--- src/rtl/alu_pkg.sv ---
// Shared definitions for the ALU arbiter: operation codes, FSM states, flag bit positions.
package alu_pkg;

   // SELOP operation codes understood by the shared ALU
   localparam logic [3:0] OP_ADD  = 4'b0000;
   localparam logic [3:0] OP_SUB  = 4'b1000;
   localparam logic [3:0] OP_AND  = 4'b0111;
   localparam logic [3:0] OP_OR   = 4'b0110;
   localparam logic [3:0] OP_XOR  = 4'b0100;
   localparam logic [3:0] OP_SLL  = 4'b0001;
   localparam logic [3:0] OP_SRL  = 4'b0101;
   localparam logic [3:0] OP_SRA  = 4'b1101;
   localparam logic [3:0] OP_SLTU = 4'b0010;

   // Arbiter FSM states
   typedef enum logic [1:0] {
      ST_IDLE = 2'd0,
      ST_EXEC = 2'd1,
      ST_RESP = 2'd2
   } state_t;

   // Bit positions inside the 4-bit response flags {error, negative, zero, carry}
   localparam int FLAG_C   = 0;
   localparam int FLAG_Z   = 1;
   localparam int FLAG_NEG = 2;
   localparam int FLAG_ERR = 3;

   // True when the code is one the ALU implements
   function automatic logic op_is_legal(input logic [3:0] op);
      case (op)
         OP_ADD, OP_SUB, OP_AND, OP_OR, OP_XOR,
         OP_SLL, OP_SRL, OP_SRA, OP_SLTU: op_is_legal = 1'b1;
         default:                         op_is_legal = 1'b0;
      endcase
   endfunction

endpackage

--- src/rtl/rr_arbiter2.sv ---
// Two-input round-robin grant. A lone requester wins outright; on a tie the
// port that did not win last time is granted. The winner is remembered only
// when the caller signals that the grant was actually consumed.
module rr_arbiter2 (
   input  logic       clk,
   input  logic       rst_n,
   input  logic [1:0] i_req,
   input  logic       i_update,
   output logic [1:0] o_grant
);

   logic r_last_grant;

   // Combinational one-hot grant
   always_comb begin
      o_grant = 2'b00;
      case (i_req)
         2'b01:   o_grant = 2'b01;
         2'b10:   o_grant = 2'b10;
         2'b11:   o_grant = r_last_grant ? 2'b01 : 2'b10;
         default: o_grant = 2'b00;
      endcase
   end

   // Last winner; reset to port 1 so port 0 takes the first tie
   always_ff @(posedge clk or negedge rst_n) begin
      if (!rst_n) begin
         r_last_grant <= 1'b1;
      end else if (i_update) begin
         r_last_grant <= o_grant[1];
      end
   end

endmodule

--- src/rtl/alu_arbiter.sv ---
// Shares one combinational ALU between the execute stage (port 0) and the
// address/auxiliary unit (port 1). Operands are registered into the ALU,
// the result is captured one cycle later and returned to the owner.
//
// Handshake: on every channel a transfer happens at the rising edge where
// valid and ready are both 1. Requesters keep valid/payload stable until
// ready; responses keep valid/result/flags stable until ready.
module alu_arbiter
   import alu_pkg::*;
#(
   parameter int ANCHO = 32
) (
   input  logic             clk,
   input  logic             rst_n,
   input  logic             req0_valid,
   output logic             req0_ready,
   input  logic [ANCHO-1:0] req0_a,
   input  logic [ANCHO-1:0] req0_b,
   input  logic [3:0]       req0_op,
   output logic             rsp0_valid,
   input  logic             rsp0_ready,
   output logic [ANCHO-1:0] rsp0_result,
   output logic [3:0]       rsp0_flags,
   input  logic             req1_valid,
   output logic             req1_ready,
   input  logic [ANCHO-1:0] req1_a,
   input  logic [ANCHO-1:0] req1_b,
   input  logic [3:0]       req1_op,
   output logic             rsp1_valid,
   input  logic             rsp1_ready,
   output logic [ANCHO-1:0] rsp1_result,
   output logic [3:0]       rsp1_flags,
   output logic [ANCHO-1:0] alu_a,
   output logic [ANCHO-1:0] alu_b,
   output logic [3:0]       alu_selop,
   input  logic [ANCHO-1:0] alu_result,
   input  logic             alu_flagC,
   input  logic             alu_flagZ,
   input  logic             alu_flagNeg
);

   state_t           r_state;
   state_t           w_state_nxt;
   logic [1:0]       w_req;
   logic [1:0]       w_grant;
   logic             w_accept;
   logic             w_rsp_done;
   logic             w_ready0;
   logic             w_ready1;
   logic             r_owner;
   logic [ANCHO-1:0] r_alu_a;
   logic [ANCHO-1:0] r_alu_b;
   logic [3:0]       r_alu_selop;
   logic             r_rsp0_valid;
   logic             r_rsp1_valid;
   logic [ANCHO-1:0] r_rsp0_result;
   logic [ANCHO-1:0] r_rsp1_result;
   logic [3:0]       r_rsp0_flags;
   logic [3:0]       r_rsp1_flags;
   logic             w_err;
   logic [ANCHO-1:0] w_cap_result;
   logic [3:0]       w_cap_flags;

   assign w_req = {req1_valid, req0_valid};

   rr_arbiter2 u_rr (
      .clk      (clk),
      .rst_n    (rst_n),
      .i_req    (w_req),
      .i_update (w_accept),
      .o_grant  (w_grant)
   );

   // Next state and request-side ready; ready is gated by reset so it reads 0 while held
   always_comb begin
      w_state_nxt = r_state;
      w_ready0    = 1'b0;
      w_ready1    = 1'b0;
      w_accept    = 1'b0;
      w_rsp_done  = 1'b0;
      case (r_state)
         ST_IDLE: begin
            w_ready0 = w_grant[0] & rst_n;
            w_ready1 = w_grant[1] & rst_n;
            w_accept = |w_grant;
            if (w_accept) w_state_nxt = ST_EXEC;
         end
         ST_EXEC: begin
            w_state_nxt = ST_RESP;
         end
         ST_RESP: begin
            w_rsp_done = r_owner ? rsp1_ready : rsp0_ready;
            if (w_rsp_done) w_state_nxt = ST_IDLE;
         end
         default: begin
            w_state_nxt = ST_IDLE;
         end
      endcase
   end

   // FSM state register
   always_ff @(posedge clk or negedge rst_n) begin
      if (!rst_n) r_state <= ST_IDLE;
      else        r_state <= w_state_nxt;
   end

   // Illegal codes override whatever the ALU produced
   assign w_err        = ~op_is_legal(r_alu_selop);
   assign w_cap_result = w_err ? '0 : alu_result;

   // Flags as they will be handed back to the owner
   always_comb begin
      w_cap_flags           = 4'b0000;
      w_cap_flags[FLAG_ERR] = w_err;
      w_cap_flags[FLAG_NEG] = ~w_err & alu_flagNeg;
      w_cap_flags[FLAG_Z]   = w_err | alu_flagZ;
      w_cap_flags[FLAG_C]   = ~w_err & alu_flagC;
   end

   // Operand latch on acceptance, result capture in EXEC, valid clear on response handshake
   always_ff @(posedge clk or negedge rst_n) begin
      if (!rst_n) begin
         r_owner       <= 1'b0;
         r_alu_a       <= '0;
         r_alu_b       <= '0;
         r_alu_selop   <= 4'b0000;
         r_rsp0_valid  <= 1'b0;
         r_rsp1_valid  <= 1'b0;
         r_rsp0_result <= '0;
         r_rsp1_result <= '0;
         r_rsp0_flags  <= 4'b0000;
         r_rsp1_flags  <= 4'b0000;
      end else begin
         if (w_accept) begin
            r_owner     <= w_grant[1];
            r_alu_a     <= w_grant[1] ? req1_a  : req0_a;
            r_alu_b     <= w_grant[1] ? req1_b  : req0_b;
            r_alu_selop <= w_grant[1] ? req1_op : req0_op;
         end
         if (r_state == ST_EXEC) begin
            if (r_owner) begin
               r_rsp1_result <= w_cap_result;
               r_rsp1_flags  <= w_cap_flags;
               r_rsp1_valid  <= 1'b1;
            end else begin
               r_rsp0_result <= w_cap_result;
               r_rsp0_flags  <= w_cap_flags;
               r_rsp0_valid  <= 1'b1;
            end
         end
         if (w_rsp_done) begin
            if (r_owner) r_rsp1_valid <= 1'b0;
            else         r_rsp0_valid <= 1'b0;
         end
      end
   end

   assign req0_ready  = w_ready0;
   assign req1_ready  = w_ready1;
   assign rsp0_valid  = r_rsp0_valid;
   assign rsp1_valid  = r_rsp1_valid;
   assign rsp0_result = r_rsp0_result;
   assign rsp1_result = r_rsp1_result;
   assign rsp0_flags  = r_rsp0_flags;
   assign rsp1_flags  = r_rsp1_flags;
   assign alu_a       = r_alu_a;
   assign alu_b       = r_alu_b;
   assign alu_selop   = r_alu_selop;

endmodule

--- config.mk ---
export PLATFORM = ihp-sg13g2
export DESIGN_NAME = alu_arbiter
export DESIGN_NICKNAME = d
export VERILOG_FILES = /design/src/rtl/alu_pkg.sv /design/src/rtl/rr_arbiter2.sv /design/src/rtl/alu_arbiter.sv
export SDC_FILE = /design/constraint.sdc
export NUM_CORES = 1
export LEC_CHECK = 0
export BUFFER_PORTS_ARGS = -buffer_cell sg13g2_buf_2
export CORE_AREA = 18 18 170 173
export DETAILED_ROUTE_END_ITERATION = 8
export DIE_AREA = 0 0 188 191
export MAX_ROUTING_LAYER = Metal4
export PLACE_DENSITY = 0.84
export SKIP_CTS_REPAIR_TIMING = 1
export SKIP_LAST_GASP = 1
export SLEW_MARGIN = 20
export SYNTH_ARGS = -nofsm -noshare
export SYNTH_HDL_FRONTEND = slang
export SYNTH_SLANG_ARGS = --single-unit
export TNS_END_PERCENT = 20
--- constraint.sdc ---
create_clock -name clk -period 2.15 [get_ports clk]
set_input_delay 0.645 -clock clk [delete_from_list [all_inputs] [get_ports clk]]
set_output_delay 0.645 -clock clk [all_outputs]
set_load 0.005 [all_outputs]
== After elaboration in Yosys (flattened, before gate mapping) ==
Memories as Yosys holds them, arrays and structs flattened.
Cells that the tools add are included.

* Bitwise gates (word level): 7
* Reduce and logical (&&, ||, !) cells: 5
* Equality and inequality tests: 7
* Mux-type cells: 22

{| class="wikitable"
|+ Operator list
! operator !! number
|-
| 32-bit 2-to-1 mux || 3
|-
| 1-bit 2-to-1 mux || 13
|-
| 2-bit one-hot mux with 3 select lines || 2
|-
| 2-bit == test, second input constant || 3
|-
| 2-bit 2-to-1 mux || 3
|-
| 2-bit AND reduction || 3
|-
| 1-bit AND || 4
|-
| 2-bit by 1-bit == test with 1-bit output, second input constant || 2
|-
| 4-bit 2-to-1 mux || 1
|-
| 2-bit inequality test, second input constant || 2
|-
| 2-bit zero test || 1
|-
| 1-bit NOT || 2
|-
| 2-bit OR reduction || 1
|-
| 1-bit OR || 1
|}

* Bits in read-only memories: 16
* Word-level logic and storage cells: 54
* Memories kept: 1
* Register bits after elaboration: 146

{| class="wikitable"
|+ Memory list
! memory !! depth !! width !! read ports !! clocked after memory_dff !! write ports !! line !! source
|-
| (name not given) || 16 || 1 || 1 || 0 || 0 || alu_pkg.sv:30 || <nowiki>case (op)</nowiki>
|}

== Depth between registers and ports, before layout ==
Gate-level depths: netlist (run 1).

* Depth after elaboration: 5
* Mapped depth: 7

== Cells and area by module ==
From an unflattened synthesis (run 1), not the netlist that was laid out.

* Cell total of the unflattened synthesis: 686
* Area total of the unflattened synthesis: 12221.6 µm²

{| class="wikitable"
|+ Modules (own cells, without submodules)
! module !! cells an instance !! instances !! area an instance (µm²) !! sequential area each (µm²)
|-
| alu_arbiter || 678 || 1 || 12114.6 || 7103.4
|-
| rr_arbiter2 || 8 || 1 || 107.0 || 49.0
|}

== Least setup slack after synthesis (run 1) ==
OpenSTA, ideal clock, no wires.

* Path type: input to output
* Start: in req1_valid
* End: out req0_ready
* Data arrival time: 1.091 ns
* Setup slack: 0.414 ns
* Required time: 1.505 ns
* Stages on the path: 5
* Path through: nand2_1 -> and3_1 -> buf_2 -> buf_2 -> and2_1

* Word-level cells in the longest chain between the ends: 4

{| class="wikitable"
|+ Ends and longest elaborated chain
! element !! line !! source
|-
| start: declaration || alu_arbiter.sv:24 || <nowiki>input logic req1_valid,</nowiki>
|-
| 2-bit == test / 2-bit by 1-bit == test with 1-bit output (equally long branches) || rr_arbiter2.sv:17 || <nowiki>case (i_req)</nowiki>
|-
| 2-bit one-hot mux with 3 select lines * || rr_arbiter2.sv:17 ||
|-
| 1-bit AND * || alu_arbiter.sv:83 || <nowiki>w_ready0 = w_grant[0] & rst_n;</nowiki>
|-
| 1-bit 2-to-1 mux * || alu_arbiter.sv:81 || <nowiki>case (r_state)</nowiki>
|-
| end: declaration || alu_arbiter.sv:16 || <nowiki>output logic req0_ready,</nowiki>
|}

Every way passes the cells marked *; elsewhere a longest branch is shown, timed or not.

== Worst setup path after layout (run 1) ==
* Start: reg r_state[1]
* End: out req0_ready

* Word-level cells in the longest chain between the ends: 2

{| class="wikitable"
|+ Ends and longest elaborated chain
! element !! line !! source
|-
| start: declaration || alu_arbiter.sv:42 || <nowiki>state_t r_state;</nowiki>
|-
| start signal: assignment || alu_arbiter.sv:104 || <nowiki>else r_state <= w_state_nxt;</nowiki>
|-
| 2-bit zero test || alu_arbiter.sv:81 ||
|-
| 1-bit 2-to-1 mux || alu_arbiter.sv:81 ||
|}

Every way passes these cells.

==> flow_metrics.tcl, run 1 <==
set metrics [dict create \
    outcome "finished with violations" \
    violations "fanout limit" \
    track_usage_pct 15.1 \
    reg2reg_to "alu_a[21]" \
    drv_slew 0 \
    vias_per_cell 5.47 \
    rsz0062_at_grt "false" \
    fin_skew_ns 0.00815 \
    die_y_um 191 \
    ff_latch_area_um2 7150 \
    crit_cells 4 \
    std_cell_rows 40 \
    core-area_um2 22900 \
    well_tap_count 0 \
    clk_latency_ns 0.37 \
    cellLeakagePower_uw 0.580 \
    synth_comb_area_leader "compound AO/OA/AOI/OAI gates" \
    synth_xor_area_share_pct 0 \
    cts_htree_levels 5 \
    cts_tree "done" \
    synthMuxAreaShare_pct 0 \
    cp.arrival_ns 1.20 \
    drc 0 \
    wl_um 29900 \
    die_area_um2 35900 \
    hpwl_um 24100 \
    metal3_usage_pct 18.7 \
    crit_family "simple AND/OR/NAND/NOR gates" \
    clk_path_buf_depth 3 \
    cp-end-kind "output pin" \
    worstSetupPathType "register to output pin" \
    overflow 0 \
    syn-cell-area_um2 11300 \
    layout-drive-gt1-share_pct 36.5 \
    cp_max_fo 8 \
    clk_pin_slew_ns 0.03 \
    r2r_slack_ns 0.61 \
    worstReg2RegStart "r_state[1]" \
    place.gp.congestion 0.818 \
    hold_viol_final 0 \
    total_power_uw 11800 \
    numClockSinks 146 \
    whs_endpoint "rsp0_result[28]" \
    io_pins 321 \
    yosys.area_share.simple_pct 6.86 \
    first_pass_iters 5 \
    drt_iter0_drc 288 \
    finalSetupViolCount 0 \
    die_w_um 188 \
    crit_chain "nor2_1, and3_1, and2_1, buf_2" \
    synth_compound_area_share_pct 19.6 \
    start_util_pct 49.4 \
    syn_area_per_cell_um2 18.8 \
    gr-usage-metal2_pct 25.2 \
    relSlewSlack_pct 86.5 \
    fin_crit_ns 1.84 \
    cts_buffers 49 \
    powerDensity_nw_per_um2 746 \
    finalCritPeriodShare_pct 85.6 \
    yosys_warnings 1 \
    routedWlPerCell_um 29.1 \
    layout.nets 1193 \
    critical_path_buf_inv_count 1 \
    grt_pass1_vias 6005 \
    holdCritPathClass "register to register" \
    slowest_stage "and3_1" \
    yosysSeqAreaShare_pct 63.1 \
    start_kind "register" \
    fillers 1038 \
    syn_nets 780 \
    io_buffers 320 \
    ys_types 24 \
    multiInputGateArea_um2 3000 \
    min_from "rsp0_result[28]" \
    fin_setup_tns_ns 0 \
    drv_fanout 1 \
    tightest_slew_ns 0.339 \
    hold_depth 2 \
    cts_root_buf "buf_8" \
    area_delta_synth_final_pct 39.8 \
    via_count 5628 \
    drv_cap 0 \
    grt_pass1_wl_um 43900 \
    clock.fmax_mhz 543 \
    crit_required_ns 1.50 \
    grt_antenna_before_repair 0 \
    max_stage_delay_ns 0.26 \
    grtUsagemetal4_pct 0.226 \
    top_usage_layer "Metal2" \
    ant_nets 0 \
    ys_seq_elements 146 \
    num_antenna_cells 0 \
    grt_max_degree 17 \
    syn_inst 603 \
    worst-r2r-cell-count 7 \
    vdd_drop_max_mv 7.91 \
]
[routing by layer]
layer / wire (µm) / part of all wire, % / vias up
Metal1: - / - / 2961
Metal2: 14500 / 48 / 2537
Metal3: 14600 / 49 / 130
Metal4: 835 / 2.8 / 0
Metal5: 0 / 0 / -
[registers in the layout, indices dropped and copies added (netlist names), 2 cells and up]
signal / flops
alu_a: 32
alu_b: 32
rsp0_result: 32
rsp1_result: 32
alu_selop: 4
rsp0_flags: 4
rsp1_flags: 4
r_state: 2
[how the worst max path moves through the flow]
stage                          start         end  slack (ns)
after floorplan           req1_valid  req0_ready        0.41
after global placement    req1_valid  req0_ready        0.37
after detailed placement  req1_valid   alu_a[21]        0.31
after CTS                 r_state[1]  req0_ready        0.29
after global routing      r_state[1]  req0_ready        0.20
final                     r_state[1]  req0_ready        0.31
[final cells by class]
cell class	instances	area share, %
timing repair buffer	401	22.1
inverter	110	3.79
clock buffer	49	9.50
sequential	146	45.2
clock inverter	14	0.481
multi-input combinational	308	19.0
[worst min-delay path, cell delays in order, from the launching register on]
cell      delay, ns
dfrbpq_1       0.17
nand2_1        0.04
o21ai_1        0.04
[report_power, final]
| part | switching [µW] | internal [µW] |
|---|---|---|
| sequential | 413 | 5380 |
| clock | 964 | 2220 |
| combinational | 1500 | 1330 |
| total | 2880 | 8940 |
[stage by stage]
stage                     hold WS, ns  utilization [%]  cells  cell area [µm²]  worst slack, ns
after floorplan                 0.270                -    603            11300            0.414
after global placement          0.272             62.2    965            14300            0.373
after detailed placement        0.278             62.2    965            14300            0.308
after CTS                       0.285             69.1   1028            15800            0.288
after global routing            0.299             69.1   1028            15800            0.205
final                           0.282             69.1   1028            15800            0.309
[cells by family after synthesis]
family,Yosys count
AOI/OAI and AO/OA,217
buffers and inverters,149
DFF,146
and+or+nand+nor,91
[cells in the mapped netlist, drive strengths merged]
master / instances / area, µm²
dfrbpq: 146 / 7150
buf: 39 / 575
nand2b: 3 / 27.2
a21o: 36 / 457
or2: 1 / 9.07
nor2: 3 / 21.8
and2: 37 / 336
nor2b: 2 / 21.8
nor4: 1 / 10.9
inv: 110 / 601
a21oi: 8 / 72.6
nand2: 39 / 287
or3: 1 / 12.7
nor3: 2 / 25.4
a22oi: 70 / 759
and3: 2 / 25.4
o21ai: 103 / 934
[cell usage in the layout (no fill, tap or decap), drive strengths merged]
cell type	count
nor4	1
nor2	3
nor3	2
a21o	36
inv	124
and3	2
a22oi	70
or2	1
nand2	39
buf	450
o21ai	103
dfrbpq	146
nor2b	2
nand2b	3
and2	37
or3	1
a21oi	8
(Power assumes the default switching activity.)
==> run 2, diff against run 1 <==
- CORE_AREA: 18 18 170 173 -> 18 18 133 222
- DIE_AREA: 0 0 188 191 -> 0 0 151 240
==> flow_metrics.tcl, run 2 (synthesized netlist as in run 1, its figures left out) <==
set metrics [dict create \
    worst_slack_ns 0.309 \
    drv_fanout 1 \
    grt_antenna_before_repair 0 \
    io_buffers 320 \
    mostFrequentLayoutCells "buf_2 (322), dfrbpq_1 (146), inv_1 (123), o21ai_1 (103), buf_1 (77)" \
    clk_path_buf_depth 3 \
    multiInputGateArea_um2 3000 \
    track_usage_pct 15.4 \
    outcome "finished with violations" \
    worstSetupPathType "register to output pin" \
    crit_chain "nor2_1, and3_1, and2_1, buf_2" \
    drv_slew 0 \
    crit_cells 4 \
    die_area_um2 36200 \
    crit_family "simple AND/OR/NAND/NOR gates" \
    wl_metal4_um 860 \
    vias_per_cell 5.66 \
    crit_required_ns 1.50 \
    finalSetupViolCount 0 \
    cts_buffers 49 \
    die_y_um 240 \
    grt_pass1_wl_um 45000 \
    grt_pass1_vias 6092 \
    place_area_um2 14200 \
    cp.arrival_ns 1.20 \
    placed_cells 963 \
    cellLeakagePower_uw 0.582 \
    first_pass_iters 4 \
    area_delta_synth_final_pct 39.6 \
    cts_tree "done" \
    cts_root_buf "buf_8" \
    start_kind "register" \
    dp_worst_setup_slack_ns 0.342 \
    fin_crit_ns 1.84 \
    clk_latency_ns 0.37 \
    layout-drive-gt1-share_pct 36.5 \
    relSlewSlack_pct 90.0 \
    fin_setup_tns_ns 0 \
    wl_um 30400 \
    via_count 5806 \
    ant_nets 0 \
    slowest_stage "and3_1" \
    holdCritPathClass "register to register" \
    clk_pin_slew_ns 0.03 \
    powerDensity_nw_per_um2 746 \
    die_w_um 151 \
    cp_max_fo 7 \
    finalCritPeriodShare_pct 85.6 \
    well_tap_count 0 \
    overflow 0 \
    fillers 1053 \
    cts_htree_levels 5 \
    fin_cells 1026 \
    drt_iter0_drc 329 \
    rsz0062_at_grt "false" \
    tightest_slew_ns 0.252 \
    critical_path_buf_inv_count 1 \
    cp-end-kind "output pin" \
    fin_skew_ns 0.0111 \
    metal2_length_um 14000 \
    drc 0 \
    ff_latch_area_um2 7150 \
    io_pins 321 \
    vdd_drop_max_mv 11.4 \
    start_util_pct 49.3 \
    routedWlPerCell_um 29.7 \
    violations "fanout limit" \
    hpwl_um 24700 \
    layout.nets 1191 \
    clock.fmax_mhz 543 \
    max_stage_delay_ns 0.26 \
    num_antenna_cells 0 \
    place.gp.congestion 0.885 \
    numClockSinks 146 \
    hold_viol_final 0 \
    grt_max_degree 17 \
    worst-r2r-cell-count 7 \
    wl_metal3_um 15500 \
    design_area_um2 15800 \
    hold_depth 2 \
    drv_cap 0 \
    core-area_um2 23000 \
    final_common_cell "buf_2" \
    std_cell_rows 53 \
]
-- run 2: cell types whose count changed in the layout (fill, tap and decap cells not counted), sizes merged --
cell  previous run  this run
buf            450       448
-- run 2: cell type report --
type	instances	area share [%]
Timing Repair Buffer	399	22.0
Multi-Input combinational cell	308	19.0
Clock buffer	49	9.51
Inverter	110	3.80
Clock inverter	14	0.482
Sequential cell	146	45.2
-- run 2: path summary, 6_finish.rpt --
path                                 startpoint  slack [ns]              end
worst max register to register       r_state[1]        0.64         alu_b[6]
worst min register to register  rsp0_result[23]        0.28  rsp0_result[23]
min in group asynchronous                 rst_n        0.53        alu_b[21]
worst min-delay path            rsp0_result[23]        0.28  rsp0_result[23]
max in group asynchronous                 rst_n        0.86   rsp1_result[3]
worst max-delay path                 r_state[1]        0.31       req0_ready
-- run 2: layer usage --
layer / part of all wire, % / track usage [%]
Metal2: 46 / 25.5
Metal3: 51 / 19.7
Metal4: 2.8 / 0.0728
Metal5: 0 / -
-- run 2: worst reg2reg max path, stage by stage (launching register included) --
cell and delay (ns):
dfrbpq_1 0.21, nor2_1 0.15, and3_1 0.26, buf_2 0.17, buf_1 0.19, buf_1 0.23
a22oi_1 0.11, o21ai_1 0.05
-- run 2: metrics by stage --
stage          power, µW  utilization, %  hold slack, ns
6_report           11800            68.8           0.282
4_1_cts            11800            68.8           0.283
2_1_floorplan       7210               -           0.270
5_1_grt            12400            68.8           0.300
3_3_place_gp        8520            61.9           0.271
3_5_place_dp        8620            61.9           0.276
-- run 2: where the power goes --
group / internal [µW] / switching (µW)
Clock: 2220 / 959
Sequential: 5380 / 405
Combinational: 1340 / 1490
==> run 3, diff against run 2 <==
- CORE_AREA: 18 18 133 222 -> 18 18 139 232
- DIE_AREA: 0 0 151 240 -> 0 0 157 250
- PLACE_DENSITY: 0.84 -> 0.77
==> flow_metrics.tcl, run 3 (synthesized netlist as in run 1, its figures left out) <==
set metrics [dict create \
    worst_slack_ns 0.283 \
    wl_metal3_um 16000 \
    die_w_um 157 \
    clk_pin_slew_ns 0.03 \
    grt_max_degree 17 \
    routedWlPerCell_um 30.3 \
    cp.arrival_ns 1.22 \
    holdWs_ns 0.281 \
    holdCritPathClass "register to register" \
    final_common_cell "buf_2" \
    swShare_pct 24.4 \
    wl_metal4_um 388 \
    track_usage_pct 14.5 \
    overflow 0 \
    io_pins 321 \
    wl_um 31100 \
    worstSetupPathType "register to output pin" \
    place_area_um2 14200 \
    std_cell_rows 56 \
    p_sw_uw 2890 \
    grt_pass1_wl_um 45300 \
    numClockSinks 146 \
    finalCritPeriodShare_pct 86.8 \
    design_area_um2 15800 \
    area_delta_synth_final_pct 39.6 \
    grt_pass1_vias 6195 \
    cp_max_fo 8 \
    finalSetupViolCount 0 \
    cts_buffers 49 \
    hold_viol_final 0 \
    place.gp.congestion 0.853 \
    start_util_pct 44.4 \
    num_antenna_cells 0 \
    well_tap_count 0 \
    relSlewSlack_pct 89.3 \
    drt_iter0_drc 231 \
    cts_tree "done" \
    outcome "finished with violations" \
    core-area_um2 25500 \
    drv_slew 0 \
    layout-drive-gt1-share_pct 36.4 \
    cp-end-kind "output pin" \
    via_count 5700 \
    crit_required_ns 1.50 \
    vdd_drop_max_mv 12.4 \
    rsz0062_at_grt "false" \
    fin_crit_ns 1.87 \
    start_kind "register" \
    grt_antenna_before_repair 0 \
    seq_power_share_pct 49.0 \
    clock.fmax_mhz 536 \
    hpwl_um 25100 \
    drc 0 \
    cellLeakagePower_uw 0.735 \
    fin_skew_ns 0.00759 \
    metal2_length_um 14700 \
    pwr-share-clk_pct 27.0 \
    drv_cap 0 \
    mostFrequentLayoutCells "buf_2 (321), dfrbpq_1 (146), inv_1 (123), o21ai_1 (103), buf_1 (79)" \
    tightest_slew_ns 0.269 \
    layout.nets 1192 \
    cts_htree_levels 5 \
    cts_root_buf "buf_8" \
    vias_per_cell 5.55 \
    powerDensity_nw_per_um2 747 \
    fin_setup_tns_ns 0 \
    drv_fanout 1 \
    total_power_uw 11800 \
    dp_worst_setup_slack_ns 0.294 \
    first_pass_iters 4 \
    clk_path_buf_depth 3 \
    die_y_um 250 \
    die_area_um2 39300 \
    pwr-share-comb_pct 24.0 \
    clk_latency_ns 0.36 \
    io_buffers 320 \
    violations "fanout limit" \
    ant_nets 0 \
    p_int_uw 8940 \
]
## run 3: metrics by stage
step,util (%),cells
2_1_floorplan,-,603
6_report,62.0,1027
5_1_grt,62.0,1027
3_5_place_dp,55.8,964
3_3_place_gp,55.8,964
4_1_cts,62.0,1027
## run 3: worst paths after layout
path / from / end / slack (ns) / cells after the start
worst max-delay path: r_state[0] / req1_ready / 0.28 / 4
worst min-delay path: rsp0_result[7] / rsp0_result[7] / 0.28 / 2
worst max register to register: r_state[0] / alu_a[29] / 0.68 / 7
worst min register to register: rsp0_result[7] / rsp0_result[7] / 0.28 / 2
max in group asynchronous: rst_n / alu_a[29] / 0.84 / 5
min in group asynchronous: rst_n / alu_a[5] / 0.67 / 2
## run 3: layout make-up
cell class / count / area, µm²
clock buffer: 49 / 1500
clock inverter: 14 / 76.2
fill: 1271 / 9680
inverter: 110 / 601
multi-input combinational: 308 / 3000
sequential: 146 / 7150
timing repair buffer: 400 / 3490
## run 3: layer usage
metal	vias up	share of wire [%]	track usage (%)
Metal5	-	0	-
Metal1	2962	-	-
Metal4	0	1.2	0
Metal3	86	51	18.8
Metal2	2652	47	23.6
## run 3: critical path, stage by stage, from the launching register on
cell	delay (ns)
dfrbpq_1	0.21
nor2_1	0.14
and3_1	0.29
and2_1	0.14
buf_2	0.08
## run 3: power groups by stage
stage               Combinational (µW)  Clock (µW)  Sequential, µW
global route                      3160        3360            5890
detailed placement                2860           0            5800
floorplan                         1450           0            5760
CTS                               2860        3220            5800
global placement                  2760           0            5790
finish                            2840        3190            5790
